### src/rtl/load_store_unit.sv
// Byte/halfword/word load-store front end for the word-wide data_memory RAM.
// Loads RD->CAP->DONE, sb/sh RD->WR->DONE, sw WR->DONE, rejects go straight to DONE; req is only sampled in IDLE.
module load_store_unit #(
  parameter logic [31:0] BASE_ADDR   = 32'h10001000,
  parameter int          DEPTH_WORDS = 16
) (
  input  logic        clk,
  input  logic        rst_n,
  input  logic        req,
  input  logic [3:0]  op,
  input  logic [31:0] address,
  input  logic [31:0] store_data,
  output logic        busy,
  output logic        done,
  output logic        fault,
  output logic [31:0] load_data,
  output logic [31:0] mem_address,
  output logic        mem_read,
  output logic        mem_write,
  output logic [31:0] mem_write_data,
  input  logic [31:0] mem_read_data
);

  localparam logic [31:0] LAST_ADDR = BASE_ADDR + 32'(4 * DEPTH_WORDS) - 32'd1;

  typedef enum logic [2:0] {
    S_IDLE,
    S_RD,
    S_CAP,
    S_WR,
    S_DONE
  } state_t;

  state_t      state_q, state_d;
  logic [3:0]  op_q, op_d;
  logic [31:0] addr_q, addr_d;
  logic [31:0] sdata_q, sdata_d;
  logic [31:0] load_data_q, load_data_d;
  logic        fault_q, fault_d;

  logic        op_legal;
  logic        op_aligned;
  logic        in_window;
  logic        req_ok;
  logic [7:0]  sel_byte;
  logic [15:0] sel_half;
  logic [31:0] load_ext;
  logic [31:0] merged_word;

  // Request checks look at the live inputs, since they decide the state taken on the accepting edge.
  always_comb begin
    op_legal = 1'b0;
    case (op)
      4'b0000, 4'b0001, 4'b0010,
      4'b0100, 4'b0101,
      4'b1000, 4'b1001, 4'b1010: op_legal = 1'b1;
      default:                   op_legal = 1'b0;
    endcase
  end

  always_comb begin
    op_aligned = 1'b1;
    case (op[1:0])
      2'b01:   op_aligned = (address[0] == 1'b0);
      2'b10:   op_aligned = (address[1:0] == 2'b00);
      default: op_aligned = 1'b1;
    endcase
  end

  assign in_window = (address >= BASE_ADDR) && (address <= LAST_ADDR);
  assign req_ok    = op_legal && op_aligned && in_window;

  // Lane extraction from the word returned by the RAM.
  always_comb begin
    sel_byte = mem_read_data[7:0];
    case (addr_q[1:0])
      2'b00:   sel_byte = mem_read_data[7:0];
      2'b01:   sel_byte = mem_read_data[15:8];
      2'b10:   sel_byte = mem_read_data[23:16];
      default: sel_byte = mem_read_data[31:24];
    endcase
    sel_half = addr_q[1] ? mem_read_data[31:16] : mem_read_data[15:0];
  end

  // op[2] marks the unsigned variants.
  always_comb begin
    load_ext = mem_read_data;
    case (op_q[1:0])
      2'b00:   load_ext = {{24{sel_byte[7] & ~op_q[2]}}, sel_byte};
      2'b01:   load_ext = {{16{sel_half[15] & ~op_q[2]}}, sel_half};
      default: load_ext = mem_read_data;
    endcase
  end

  always_comb begin
    merged_word = mem_read_data;
    case (op_q[1:0])
      2'b00: begin
        case (addr_q[1:0])
          2'b00:   merged_word[7:0]   = sdata_q[7:0];
          2'b01:   merged_word[15:8]  = sdata_q[7:0];
          2'b10:   merged_word[23:16] = sdata_q[7:0];
          default: merged_word[31:24] = sdata_q[7:0];
        endcase
      end
      2'b01: begin
        if (addr_q[1]) merged_word[31:16] = sdata_q[15:0];
        else           merged_word[15:0]  = sdata_q[15:0];
      end
      default: merged_word = sdata_q;
    endcase
  end

  always_comb begin
    state_d     = state_q;
    op_d        = op_q;
    addr_d      = addr_q;
    sdata_d     = sdata_q;
    load_data_d = load_data_q;
    fault_d     = fault_q;
    case (state_q)
      S_IDLE: begin
        if (req) begin
          op_d    = op;
          addr_d  = address;
          sdata_d = store_data;
          fault_d = ~req_ok;
          if (!req_ok)                              state_d = S_DONE;
          else if (op[3] && (op[1:0] == 2'b10))     state_d = S_WR;
          else                                      state_d = S_RD;
        end
      end
      S_RD:    state_d = op_q[3] ? S_WR : S_CAP;
      S_CAP: begin
        load_data_d = load_ext;
        state_d     = S_DONE;
      end
      S_WR:    state_d = S_DONE;
      S_DONE:  state_d = S_IDLE;
      default: state_d = S_IDLE;
    endcase
  end

  always_ff @(posedge clk or negedge rst_n) begin
    if (!rst_n) begin
      state_q     <= S_IDLE;
      op_q        <= 4'b0000;
      addr_q      <= 32'h0;
      sdata_q     <= 32'h0;
      load_data_q <= 32'h0;
      fault_q     <= 1'b0;
    end else begin
      state_q     <= state_d;
      op_q        <= op_d;
      addr_q      <= addr_d;
      sdata_q     <= sdata_d;
      load_data_q <= load_data_d;
      fault_q     <= fault_d;
    end
  end

  // Strobes decode straight from the state register, so reset kills a write before the next edge.
  assign busy           = (state_q != S_IDLE);
  assign done           = (state_q == S_DONE);
  assign fault          = done & fault_q;
  assign mem_read       = (state_q == S_RD);
  assign mem_write      = (state_q == S_WR);
  assign mem_address    = {addr_q[31:2], 2'b00};
  assign mem_write_data = mem_write ? merged_word : 32'h0;
  assign load_data      = load_data_q;

endmodule

### config.mk
export PLATFORM = asap7
export DESIGN_NAME = load_store_unit
export DESIGN_NICKNAME = d
export VERILOG_FILES = /design/src/rtl/load_store_unit.sv
export SDC_FILE = /design/constraint.sdc
export NUM_CORES = 1
export LEC_CHECK = 0
export ABC_AREA = 1
export CAP_MARGIN = 20
export CORE_UTILIZATION = 50
export CORNER = BC
export CTS_CLUSTER_DIAMETER = 25
export DETAILED_ROUTE_END_ITERATION = 7
export DONT_BUFFER_PORTS = 1
export PLACE_DENSITY = 0.76
export SYNTH_ARGS = -nofsm -noshare
export SYNTH_HDL_FRONTEND = slang
export SYNTH_SLANG_ARGS = --single-unit
### constraint.sdc
# times in ps, capacitances in fF
create_clock -name clk -period 180 [get_ports clk]
set_input_delay 9 -clock clk [delete_from_list [all_inputs] [get_ports clk]]
set_output_delay 9 -clock clk [all_outputs]
set_load 10 [all_outputs]
==> out/summary.txt, run 1 <==
R2r setup slk -> -39 ps
Fin. Hold Viols -> 0
Critical path buffers and inverters -> 4
DRC -> 0
Routed WL per cell -> 2.41 microns
Syn. warnings -> 1
Syn Std Cell Area -> 95.5 sq um
Worst r2r src -> addr_q[1]
Clock Sinks -> 104
Reg clk slew, reported paths -> 24 ps
Pleak -> 0.0781 uW
FMAX -> 4280 MHz
Insertion delay to the later sink of the worst-skew pair -> 51 ps
Clock share of power -> 8.9%
DR iter-0 viols -> 210
Commonest non-fill, non-tap cell in the layout -> BUFx2
Remaining global-route overflow -> 0
Placement Setup Slack -> -5.82 ps
Final worst slack -> -53.7 ps
Slowest stage cell on the critical path -> DFFASRHQNx1
Worst path max stage delay -> 48 ps
Number of global-route vias before repair -> 7722
Origin of the worst setup path -> op_q[1]
Critical path arrival -> 225 ps
Min Clock Period, post-route -> 234 ps
Worst Setup Path Type -> reg -> out
Violated checks -> negative setup slack
CTS HTree Levels -> 3
Dpl cell area -> 104 sq um
NetSw -> 2600 uW
Least-Margin Pin Slew -> 162 ps
Largest net degree at the start of global routing -> 105
Relative slew slack -> 49.3%
Internal power -> 2810 uW
Util after Layout -> 75.4%
Total Power -> 5410 uW
Compound-Gate Fraction of Synth Area -> 26.8%
Cell Chain, Critical Path -> BUFx6f -> INVx6 -> AO21x2 -> INVx3 -> BUFx6f -> AND3x1 -> OA21x2
Cell Pwr Density -> 38600 nW/um^2
Worst r2r path cells -> 12
Via density -> 6.86
Final wirelength -> 3310 microns
Die X -> 15.8 microns
Maximum vdd drop -> 12300 uV
Worst setup SP type -> flop
Gate power share -> 64.8%
Root buf cell -> BUFx4
Largest delay share family, worst path -> compound AO/OA/AOI/OAI gates
Hold Crit Start -> mem_read_data[17]
Total GRT Usage -> 13.7%
Sw Ratio -> 48.0%
Nets@finish -> 1368
Hold Crit Class -> in -> reg
Die Span Y -> 15.8 microns
Detailed-route via count -> 9403
Initial core utilization -> 51.4%
Post-synth cell types -> 31
# Max-Cap Violations -> 0
Max FO, Critical Path -> 8
Register bit total from synthesis -> 104
Pins Over Slew Limit -> 0
Setup_tns -> -2489 ps
ANT nets after route -> 0
Die area -> 250 sq um
WHS Path Cells -> 5
Req. time, crit path -> 171 ps
Register area share after synthesis -> 41.3%
Status -> finished, violations left
Drt first pass iters -> 4
Commonest cells after routing, fill and taps aside -> BUFx2 (362), INVx1 (104), DFFASRHQNx1 (104), TIEHIx1 (104), AO21x1 (88)
HPWL after detailed placement -> 1870 microns
Reg2reg end -> load_data[30]
Adder-cell share of the synthesized area -> 0%
Placer Congestion -> 0.561
CP endpoint kind -> output port
Row count -> 50
# setup viols final -> 60
CTS max path bufs -> 2
Area Growth Syn to Fin -> 46.7%
Share of power burned in registers -> 26.3%
Most used cell along the critical path -> BUFx6f
Synthesized area per cell -> 0.127 sq um
RSZ-0062 raised after global routing -> true
Top Ports -> 204
TritonCTS buffer count -> 9
Hold Path Sink -> load_data[17]
Finished Cell Area -> 140 sq um
Simple-Gate Fraction of Synth Area -> 20.0%
Crit share post-route -> 130%
N_diodes -> 0
Fill cell count -> 806
First-pass GRT wire length -> 4240 microns
Core Area -> 186 sq um
CTS tree -> built
Main combinational cell family by area after synthesis -> compound AO/OA/AOI/OAI gates
Synth Instances -> 750
Port bufs -> 0
Clk_skew -> 3.68 ps
Share of post-route cells with drive strength above 1 -> 47.2%
Post-synthesis xor/xnor area fraction -> 0.183%
[worst max path at each step]
stage | slack [ps] | cells after the start | endpoint
finish | -54 | 7 | mem_write_data[11]
global route | -59 | 7 | mem_write_data[11]
CTS | -51 | 7 | mem_write_data[11]
detailed placement | -6 | 5 | mem_write_data[30]
global placement | -4 | 5 | mem_write_data[28]
floorplan | -12 | 8 | mem_write_data[0]
[worst register-to-register path: cells and delay by family (launching register included)]
kind	cells	stage delay, ps
and+or+nand+nor	3	29
DFF	1	51
AOI/OAI and AO/OA	3	39
buffers and inverters	6	88
[repair_timing]
action / in CTS / in global routing
pin swaps: 48 / 24
setup buffers: 20 / 15
hold buffers: 198 / 166
gates cloned: 3 / 4
setup endpoints to repair: 61 / 120
hold endpoints to repair: 208 / 86
[metrics by stage]
step / cells / hold WS [ps]
after CTS: 1186 / -25.8
after global placement: 949 / 0.00461
after global routing: 1370 / -0.557
after detailed placement: 949 / -0.0439
final: 1370 / 1.82
after floorplan: 854 / -7.90
[logic make-up (layout without fill, tap and decap cells)]
group / after synthesis / count (layout)
AOI/OAI and AO/OA: 237 / 237
xor gates and xnor gates: 1 / 1
buffers and inverters: 193 / 606
DFF: 104 / 104
other: 2 / 106
and+or+nand+nor: 213 / 216
[synth_stat cells, drive strengths merged]
master | n | area (sq um)
INV | 115 | 5.12
DFFASRHQN | 104 | 39.4
AO21 | 91 | 7.99
BUF | 78 | 6.07
NOR2 | 77 | 6.74
AND3 | 74 | 6.49
AOI21 | 49 | 5.72
OA21 | 49 | 5.00
NAND2 | 37 | 3.24
AND2 | 19 | 1.72
AO221 | 8 | 1.17
AO32 | 8 | 0.933
AOI221 | 8 | 1.63
AOI22 | 8 | 1.17
OA211 | 6 | 0.700
AO22 | 5 | 0.656
OAI21 | 5 | 0.583
NAND3 | 3 | 0.612
OR2 | 3 | 0.262
TIEHI | 1 | 0.0437
TIELO | 1 | 0.0437
XNOR2 | 1 | 0.175
[power groups by stage]
stage / logic, uW / registers, uW / clock network [uW]
floorplan: 2520 / 1410 / 0
global placement: 2720 / 1440 / 0
detailed placement: 2740 / 1450 / 0
CTS: 3190 / 1410 / 479
global route: 3600 / 1440 / 503
finish: 3510 / 1420 / 483
[registers in the layout (all words and copies together), names as in the netlist]
register / cells
addr_q: 32
op_q: 4
fault_q: 1
sdata_q: 32
state_q: 3
load_data: 32
[metal layers]
layer  part of all wire (%)  track usage (%)  up-vias  wire length (microns)
M2                       28             29.3     4924                    933
M5                      5.1             4.54        0                    170
M1                        -                -     3364                      -
M3                       52             28.5      968                   1720
M6                        0                0        0                      0
M7                        0                0        -                      0
M4                       15             4.72      147                    488
[cell type report]
type                    instances  area (sq um)  area share [%]
inverters                     115          5.37            3.83
multi-input cells             454          46.4            33.1
clock buffers                   9         0.919           0.656
flip-flops and latches        104          39.4            28.1
repair buffers                475          39.4            28.1
clock inverters                 7          1.06           0.760
well taps                     100          2.92            2.08
tie cells                     106          4.64            3.31
Power figures use the tool's default switching activity.
==> run 2, diff against run 1 <==
--- a/config.mk
+++ b/config.mk
@@ -5,7 +5,7 @@
 export SDC_FILE = /design/constraint.sdc
 export NUM_CORES = 1
 export LEC_CHECK = 0
-export ABC_AREA = 1
+export ABC_AREA = 0
 export CAP_MARGIN = 20
 export CORE_UTILIZATION = 50
 export CORNER = BC
==> run 2 against run 1 <==
The run ends with negative hold slack, negative setup slack unresolved. Via count down 3.1%. Synthesized cell count down 9.6%. Non-clock buffer count decreased by 20. Worst setup slack worse by 4.8 ps. Sequential power shrank 44%. Global-route usage decreased by 0.44 points. Largest cell class unchanged.
==> out/summary.txt, run 2 <==
Placement Setup Slack -> -8.66 ps (-2.85 ps)
Finished Cell Area -> 132 sq um (-5.9%)
Dpl cell area -> 96.3 sq um (-7.7%)
TritonCTS buffer count -> 9 (unchanged)
Synth Instances -> 678 (-9.6%)
Pins Over Slew Limit -> 0 (unchanged)
Insertion delay to the later sink of the worst-skew pair -> 51 ps (about the same)
Least-Margin Pin Slew -> 179 ps (+16.9 ps)
Via density -> 7.11 (+3.6%)
Async set or reset register ratio after synthesis -> 100% (unchanged)
Gr busiest metal -> M2
Drt first pass iters -> 4 (unchanged)
Number of global-route vias before repair -> 7244 (-6.2%)
Clk_skew -> 3.86 ps (+0.183 ps)
Syn Std Cell Area -> 89.2 sq um (-6.6%)
Fin. Hold Viols -> 4 (+4)
CTS HTree Levels -> 3 (unchanged)
Initial core utilization -> 50.7% (-0.62 points)
Top-count cell post-synth -> AO21x1
Register bit total from synthesis -> 104 (unchanged)
HPWL after detailed placement -> 1720 microns (-8.1%)
Critical path buffers and inverters -> 2 (-2)
Worst path max stage delay -> 59 ps (+10 ps)
# Max-Cap Violations -> 0 (unchanged)
Share of post-route cells with drive strength above 1 -> 49.8% (+2.7 points)
N_diodes -> 0 (unchanged)
Clock Sinks -> 104 (unchanged)
Nets@finish -> 1282 (-6.3%)
Pleak -> 0.0675 uW (-14%)
Root buf cell -> BUFx4
Min Clock Period, post-route -> 239 ps (+4.79 ps)
Largest delay share family, worst path -> flip-flops
Cell Pwr Density -> 17500 nW/um^2 (-55%)
Worst Setup Path Type -> reg -> out
Largest net degree at the start of global routing -> 105 (unchanged)
Hold Crit Class -> in -> async
Top-area cell type share of the netlist area -> 44.2% (+2.9 points)
Total GRT Usage -> 13.3% (-0.44 points)
Multi-input gate area -> 42.3 sq um (-8.9%)
Slowest stage cell on the critical path -> DFFASRHQNx1
Main synth FF type -> DFFASRHQNx1
M4 usage in global routing -> 6.30% (+1.6 points)
Synthesized area per cell -> 0.132 sq um (+3.3%)
Die area -> 236 sq um (-5.8%)
R2r setup slk -> -19 ps (+21 ps)
Port bufs -> 0 (unchanged)
Post-synth cell types -> 35 (+13%)
Setup_tns -> -2272 ps (+216 ps)
RSZ-0062 raised after global routing -> true
FMAX -> 4190 MHz (-2.0%)
Violated checks -> negative hold slack, negative setup slack
Commonest non-fill, non-tap cell in the layout -> BUFx2
Status -> finished, violations left
CTS max path bufs -> 2 (unchanged)
Critical path arrival -> 230 ps (+5 ps)
Fill cell count -> 704 (-13%)
Placer Congestion -> 0.617 (+9.9%)
Die Span Y -> 15.4 microns (-2.9%)
# setup viols final -> 65 (+8.3%)
Dominant cell type by area after synthesis -> DFFASRHQNx1
First-pass GRT wire length -> 3860 microns (-9.0%)
Maximum vdd drop -> 8070 uV (-34%)
Detailed-route via count -> 9114 (-3.1%)
Cell Chain, Critical Path -> BUFx6f -> BUFx12f -> OA21x2 -> AO21x1 -> AO221x1 -> AND2x4
CP endpoint kind -> output port
Max FO, Critical Path -> 8 (unchanged)
CTS tree -> built
GRT M3 Usage -> 27.2% (-1.4 points)
Commonest cells after routing, fill and taps aside -> BUFx2 (389), AO21x1 (126), DFFASRHQNx1 (104), TIEHIx1 (104), INVx1 (89)
Req. time, crit path -> 171 ps (about the same)
Relative slew slack -> 44.0% (-5.3 points)
ANT nets after route -> 0 (unchanged)
Crit share post-route -> 133% (+2.7 points)
Remaining global-route overflow -> 0 (unchanged)
Syn. warnings -> 1 (unchanged)
Row count -> 49 (-2.0%)
Most instantiated cells after synthesis -> AO21x1 (127), DFFASRHQNx1 (104), NOR2x1 (97)
Worst setup SP type -> flop
Register area share after synthesis -> 44.2% (+2.9 points)
Top Ports -> 204 (unchanged)
Routed WL per cell -> 2.46 microns (+1.8%)
Final worst slack -> -58.5 ps (-4.79 ps)
Die X -> 15.4 microns (-2.9%)
Top post-synthesis cells by area -> DFFASRHQNx1 (44%), AO21x1 (12%), NOR2x1 (9.5%), BUFx2 (5.6%), INVx1 (4.5%)
DRC -> 0 (unchanged)
DR iter-0 viols -> 345 (+64%)
Reg clk slew, reported paths -> 24 ps (about the same)
Core Area -> 176 sq um (-5.5%)
WHS -> -2.86 ps (-4.69 ps)
Area Growth Syn to Fin -> 47.8%
Final wirelength -> 3150 microns (-4.7%)
GR Layer Usage M2 -> 27.9% (-1.5 points)
Seq. cell area -> 39.4 sq um (unchanged)
[run 2: cell families after synthesis]
family                 Yosys count  synth area share (%)
AOI/OAI and AO/OA              230                  27.4
buffers and inverters          167                  10.8
DFF                            104                  44.2
other                            2                0.0981
and+or+nand+nor                175                  17.5
[run 2: final timing paths]
path | endpoint | start | cells after the start
min reg2reg | load_data[13] | load_data[13] | 1
max in group asynchronous | sdata_q[21] | rst_n | 4
min in group clk | load_data[3] | mem_read_data[11] | 4
max | mem_write_data[27] | addr_q[1] | 6
max reg2reg | load_data[23] | addr_q[1] | 6
min | load_data[6] | rst_n | 4
[run 2: power breakdown]
group          leakage (uW)  total [uW]  switching, uW  internal [uW]
combinational        0.0548        1020            548            468
sequential           0.0115         797           83.1            714
clock               0.00127         496            317            179
[run 2: through the flow]
step | total power (uW) | instances | util [%] | hold WS, ps
finish | 2310 | 1282 | 75.0 | -2.86
global route | 2360 | 1282 | 75.0 | 0.364
CTS | 2150 | 1065 | 65.4 | -32.2
detailed placement | 1510 | 851 | 54.8 | -0.453
global placement | 1500 | 851 | 54.8 | -0.00526
floorplan | 1460 | 782 | - | -7.90
[run 2: worst register-to-register path, stage delays in order (launching register included)]
cell	delay, ps
DFFASRHQNx1	59
BUFx6f	25
NAND2x2	15
OA21x2	18
OA211x2	25
OA21x2	26
AO21x2	18
[run 2: area by class of cell]
type	count	area share, %
Clock buffer	10	0.874
Clock inverter	6	0.531
Inverter	93	3.16
Multi-Input combinational cell	409	32.1
Sequential cell	104	29.9
Tap cell	98	2.17
Tie cell	106	3.52
Timing Repair Buffer	455	27.7
Timing Repair inverter	1	0.0664
[run 2: metal layers]
layer	vias to the layer above	share of wire, %	routed length (microns)
M7	-	0	0
M6	0	0	0
M5	2	4.8	152
M4	151	18	556
M3	1077	51	1600
M2	4742	27	840
M1	3142	-	-
[run 2: timing repair]
action | CTS | global route
hold buffers | 178 | 213
setup buffers | 15 | 5
endpoints found under the setup margin | 68 | 113
hold endpoints to repair | 208 | 100
pin swaps | 45 | 20
gates cloned | 5 | 2
==> run 3, diff against run 2 <==
--- a/config.mk
+++ b/config.mk
@@ -5,14 +5,14 @@
 export SDC_FILE = /design/constraint.sdc
 export NUM_CORES = 1
 export LEC_CHECK = 0
-export ABC_AREA = 0
+export ABC_AREA = 1
 export CAP_MARGIN = 20
 export CORE_UTILIZATION = 50
 export CORNER = BC
 export CTS_CLUSTER_DIAMETER = 25
 export DETAILED_ROUTE_END_ITERATION = 7
 export DONT_BUFFER_PORTS = 1
-export PLACE_DENSITY = 0.76
+export PLACE_DENSITY = 0.74
 export SYNTH_ARGS = -nofsm -noshare
 export SYNTH_HDL_FRONTEND = slang
 export SYNTH_SLANG_ARGS = --single-unit
==> constraint.sdc (replaced) <==
# times in ps, capacitances in fF
create_clock -name clk -period 230 [get_ports clk]
set_input_delay 11.5 -clock clk [delete_from_list [all_inputs] [get_ports clk]]
set_output_delay 11.5 -clock clk [all_outputs]
set_load 10 [all_outputs]
==> run 3 against run 2 <==
Global-route usage fell by 0.32 points. Critical path depth did not move. Cell area fell by 1.6%. The run ends with negative setup slack unresolved. Largest power group unchanged.
==> out/summary.txt, run 3 (synthesized netlist as in run 1, its figures left out) <==
Clock share of power -> 9.9% (-12 points)
Row count -> 50 (+2.0%)
M4 wire len -> 496 microns (-11%)
Reg2reg end -> load_data[8]
Worst setup SP type -> flop
Hold Crit Class -> in -> reg
Gate power share -> 64.2% (+20 points)
Reg clk slew, reported paths -> 23 ps (about the same)
Core Area -> 186 sq um (+5.8%)
Violated checks -> negative setup slack
Routed WL per cell -> 2.29 microns (-6.6%)
CP endpoint kind -> output port
Via density -> 7.01 (-1.4%)
Least-Margin Pin Slew -> 158 ps (-21.5 ps)
N_diodes -> 0 (unchanged)
Cell Pwr Density -> 32900 nW/um^2 (+88%)
Worst Setup Path Type -> reg -> out
DRC -> 0 (unchanged)
Maximum vdd drop -> 9200 uV (+14%)
# setup viols final -> 16 (-75%)
Final worst slack -> -4.69 ps (+53.8 ps)
Util after Layout -> 69.8% (-5.2 points)
Nets@finish -> 1281 (-0.078%)
Largest net degree at the start of global routing -> 105 (unchanged)
RSZ-0062 raised after global routing -> true
Gr busiest metal -> M3
Relative slew slack -> 50.7% (+6.7 points)
FMAX -> 4260 MHz
Pleak -> 0.0695 uW (+2.9%)
Cell Count, Final, Fillers Out -> 1283 (+0.078%)
Status -> finished, violations left
Drt first pass iters -> 4 (unchanged)
WHS -> 1.28 ps (+4.14 ps)
DR iter-0 viols -> 147 (-57%)
First-pass GRT wire length -> 4010 microns (+3.9%)
Root buf cell -> BUFx4
R2r setup slk -> 5 ps (+23 ps)
WHS Path Cells -> 5
GRT M3 Usage -> 26.4% (-0.79 points)
Critical path arrival -> 223 ps (-6 ps)
Insertion delay to the later sink of the worst-skew pair -> 50 ps (about the same)
Detailed-route via count -> 8996 (-1.3%)
ANT nets after route -> 0 (unchanged)
Number of global-route vias before repair -> 7423 (+2.5%)
Worst r2r path cells -> 11 (+5)
Remaining global-route overflow -> 0 (unchanged)
Placer Congestion -> 0.588 (-4.6%)
NetSw -> 1990 uW (+110%)
TritonCTS buffer count -> 9 (unchanged)
Sw Ratio -> 46.6% (+5.6 points)
Die X -> 15.8 microns (+3.0%)
Internal power -> 2280 uW (+67%)
Crit share post-route -> 102%
Max FO, Critical Path -> 7 (-1)
Min Clock Period, post-route -> 235 ps
Share of post-route cells with drive strength above 1 -> 42.2% (-7.7 points)
Hold Path Sink -> load_data[0]
CTS tree -> built
Area Growth Syn to Fin -> 35.9%
Die Span Y -> 15.8 microns (+3.0%)
# Max-Cap Violations -> 0 (unchanged)
Commonest cells after routing, fill and taps aside -> BUFx2 (325), INVx1 (108), DFFASRHQNx1 (104), TIEHIx1 (104), AO21x1 (88)
M3 WL -> 1470 microns (-8.1%)
Initial core utilization -> 51.4% (+0.62 points)
Hold Crit Start -> mem_read_data[0]
Pins Over Slew Limit -> 0 (unchanged)
Worst r2r src -> addr_q[1]
Top Ports -> 204 (unchanged)
Total GRT Usage -> 13.0% (-0.32 points)
Fin. Hold Viols -> 0 (-4)
CTS max path bufs -> 2 (unchanged)
Share of power burned in registers -> 25.9% (-8.6 points)
Req. time, crit path -> 219 ps (+47 ps)
Commonest non-fill, non-tap cell in the layout -> BUFx2
Clock Sinks -> 104 (unchanged)
M2 WL -> 834 microns (-0.71%)
Port bufs -> 0 (unchanged)
Final wirelength -> 2940 microns (-6.5%)
M4 usage in global routing -> 6.44% (+0.14 points)
Placed insts -> 904 (+6.2%)
GR Layer Usage M2 -> 26.1% (-1.7 points)
Placement Setup Slack -> 17.3 ps (+26.0 ps)
CTS HTree Levels -> 3 (unchanged)
HPWL after detailed placement -> 1900 microns (+10%)
Die area -> 250 sq um (+6.1%)
Clk_skew -> 3.38 ps (-0.487 ps)
==> run 3: cell type report <==
type	count	area, sq um
clock buffers	13	1.63
clock inverters	3	0.248
fillers	908	56.1
inverters	115	5.22
multi-input cells	453	45.6
flip-flops and latches	104	39.4
well taps	100	2.92
tie cells	106	4.64
repair buffers	389	30.1
==> run 3: worst max path at each step <==
stage                          to       from  cells after the start
3_5_place_dp        load_data[26]    op_q[1]                      8
5_1_grt         mem_write_data[9]  addr_q[1]                      6
2_1_floorplan   mem_write_data[0]    op_q[1]                      8
3_3_place_gp        load_data[24]  addr_q[1]                      8
6_report        mem_write_data[9]  addr_q[1]                      6
4_1_cts        mem_write_data[10]    op_q[1]                      7
==> run 3: critical path, stage by stage (launching register included) <==
cell         delay [ps]
DFFASRHQNx1          46
BUFx3                22
AO21x2               23
INVx3                12
BUFx6f               15
AND3x1               20
OA21x2               30
==> run 3: routing by layer <==
layer  vias to the layer above  share of wire (%)
M7                           -              0.068
M6                           3               0.24
M5                           7                4.5
M4                         138                 17
M3                         924                 50
M2                        4735                 28
M1                        3189                  -
==> run 3: repair_timing <==
item / CTS / global route
endpoints found under the hold margin: 208 / 65
setup buffers: 15 / 20
hold buffers: 188 / 138
gates cloned: 1 / 1
pin swaps: 4 / 19
endpoints found under the setup margin: 33 / 54
==> run 3: power groups by stage <==
stage | combinational (uW) | clock [uW] | sequential (uW)
2_1_floorplan | 1950 | 0 | 1100
3_3_place_gp | 1930 | 0 | 1130
3_5_place_dp | 1960 | 0 | 1140
4_1_cts | 2400 | 416 | 1100
5_1_grt | 2800 | 435 | 1120
6_report | 2740 | 421 | 1110
==> run 3: stage by stage <==
stage / TNS (ps) / instance area, sq um / total power, uW
6_report: -38.3 / 130 / 4260
5_1_grt: -206 / 130 / 4360
4_1_cts: -3.94 / 117 / 3910
3_5_place_dp: 0 / 99.4 / 3090
3_3_place_gp: 0 / 99.4 / 3070
2_1_floorplan: 0 / 100 / 3050
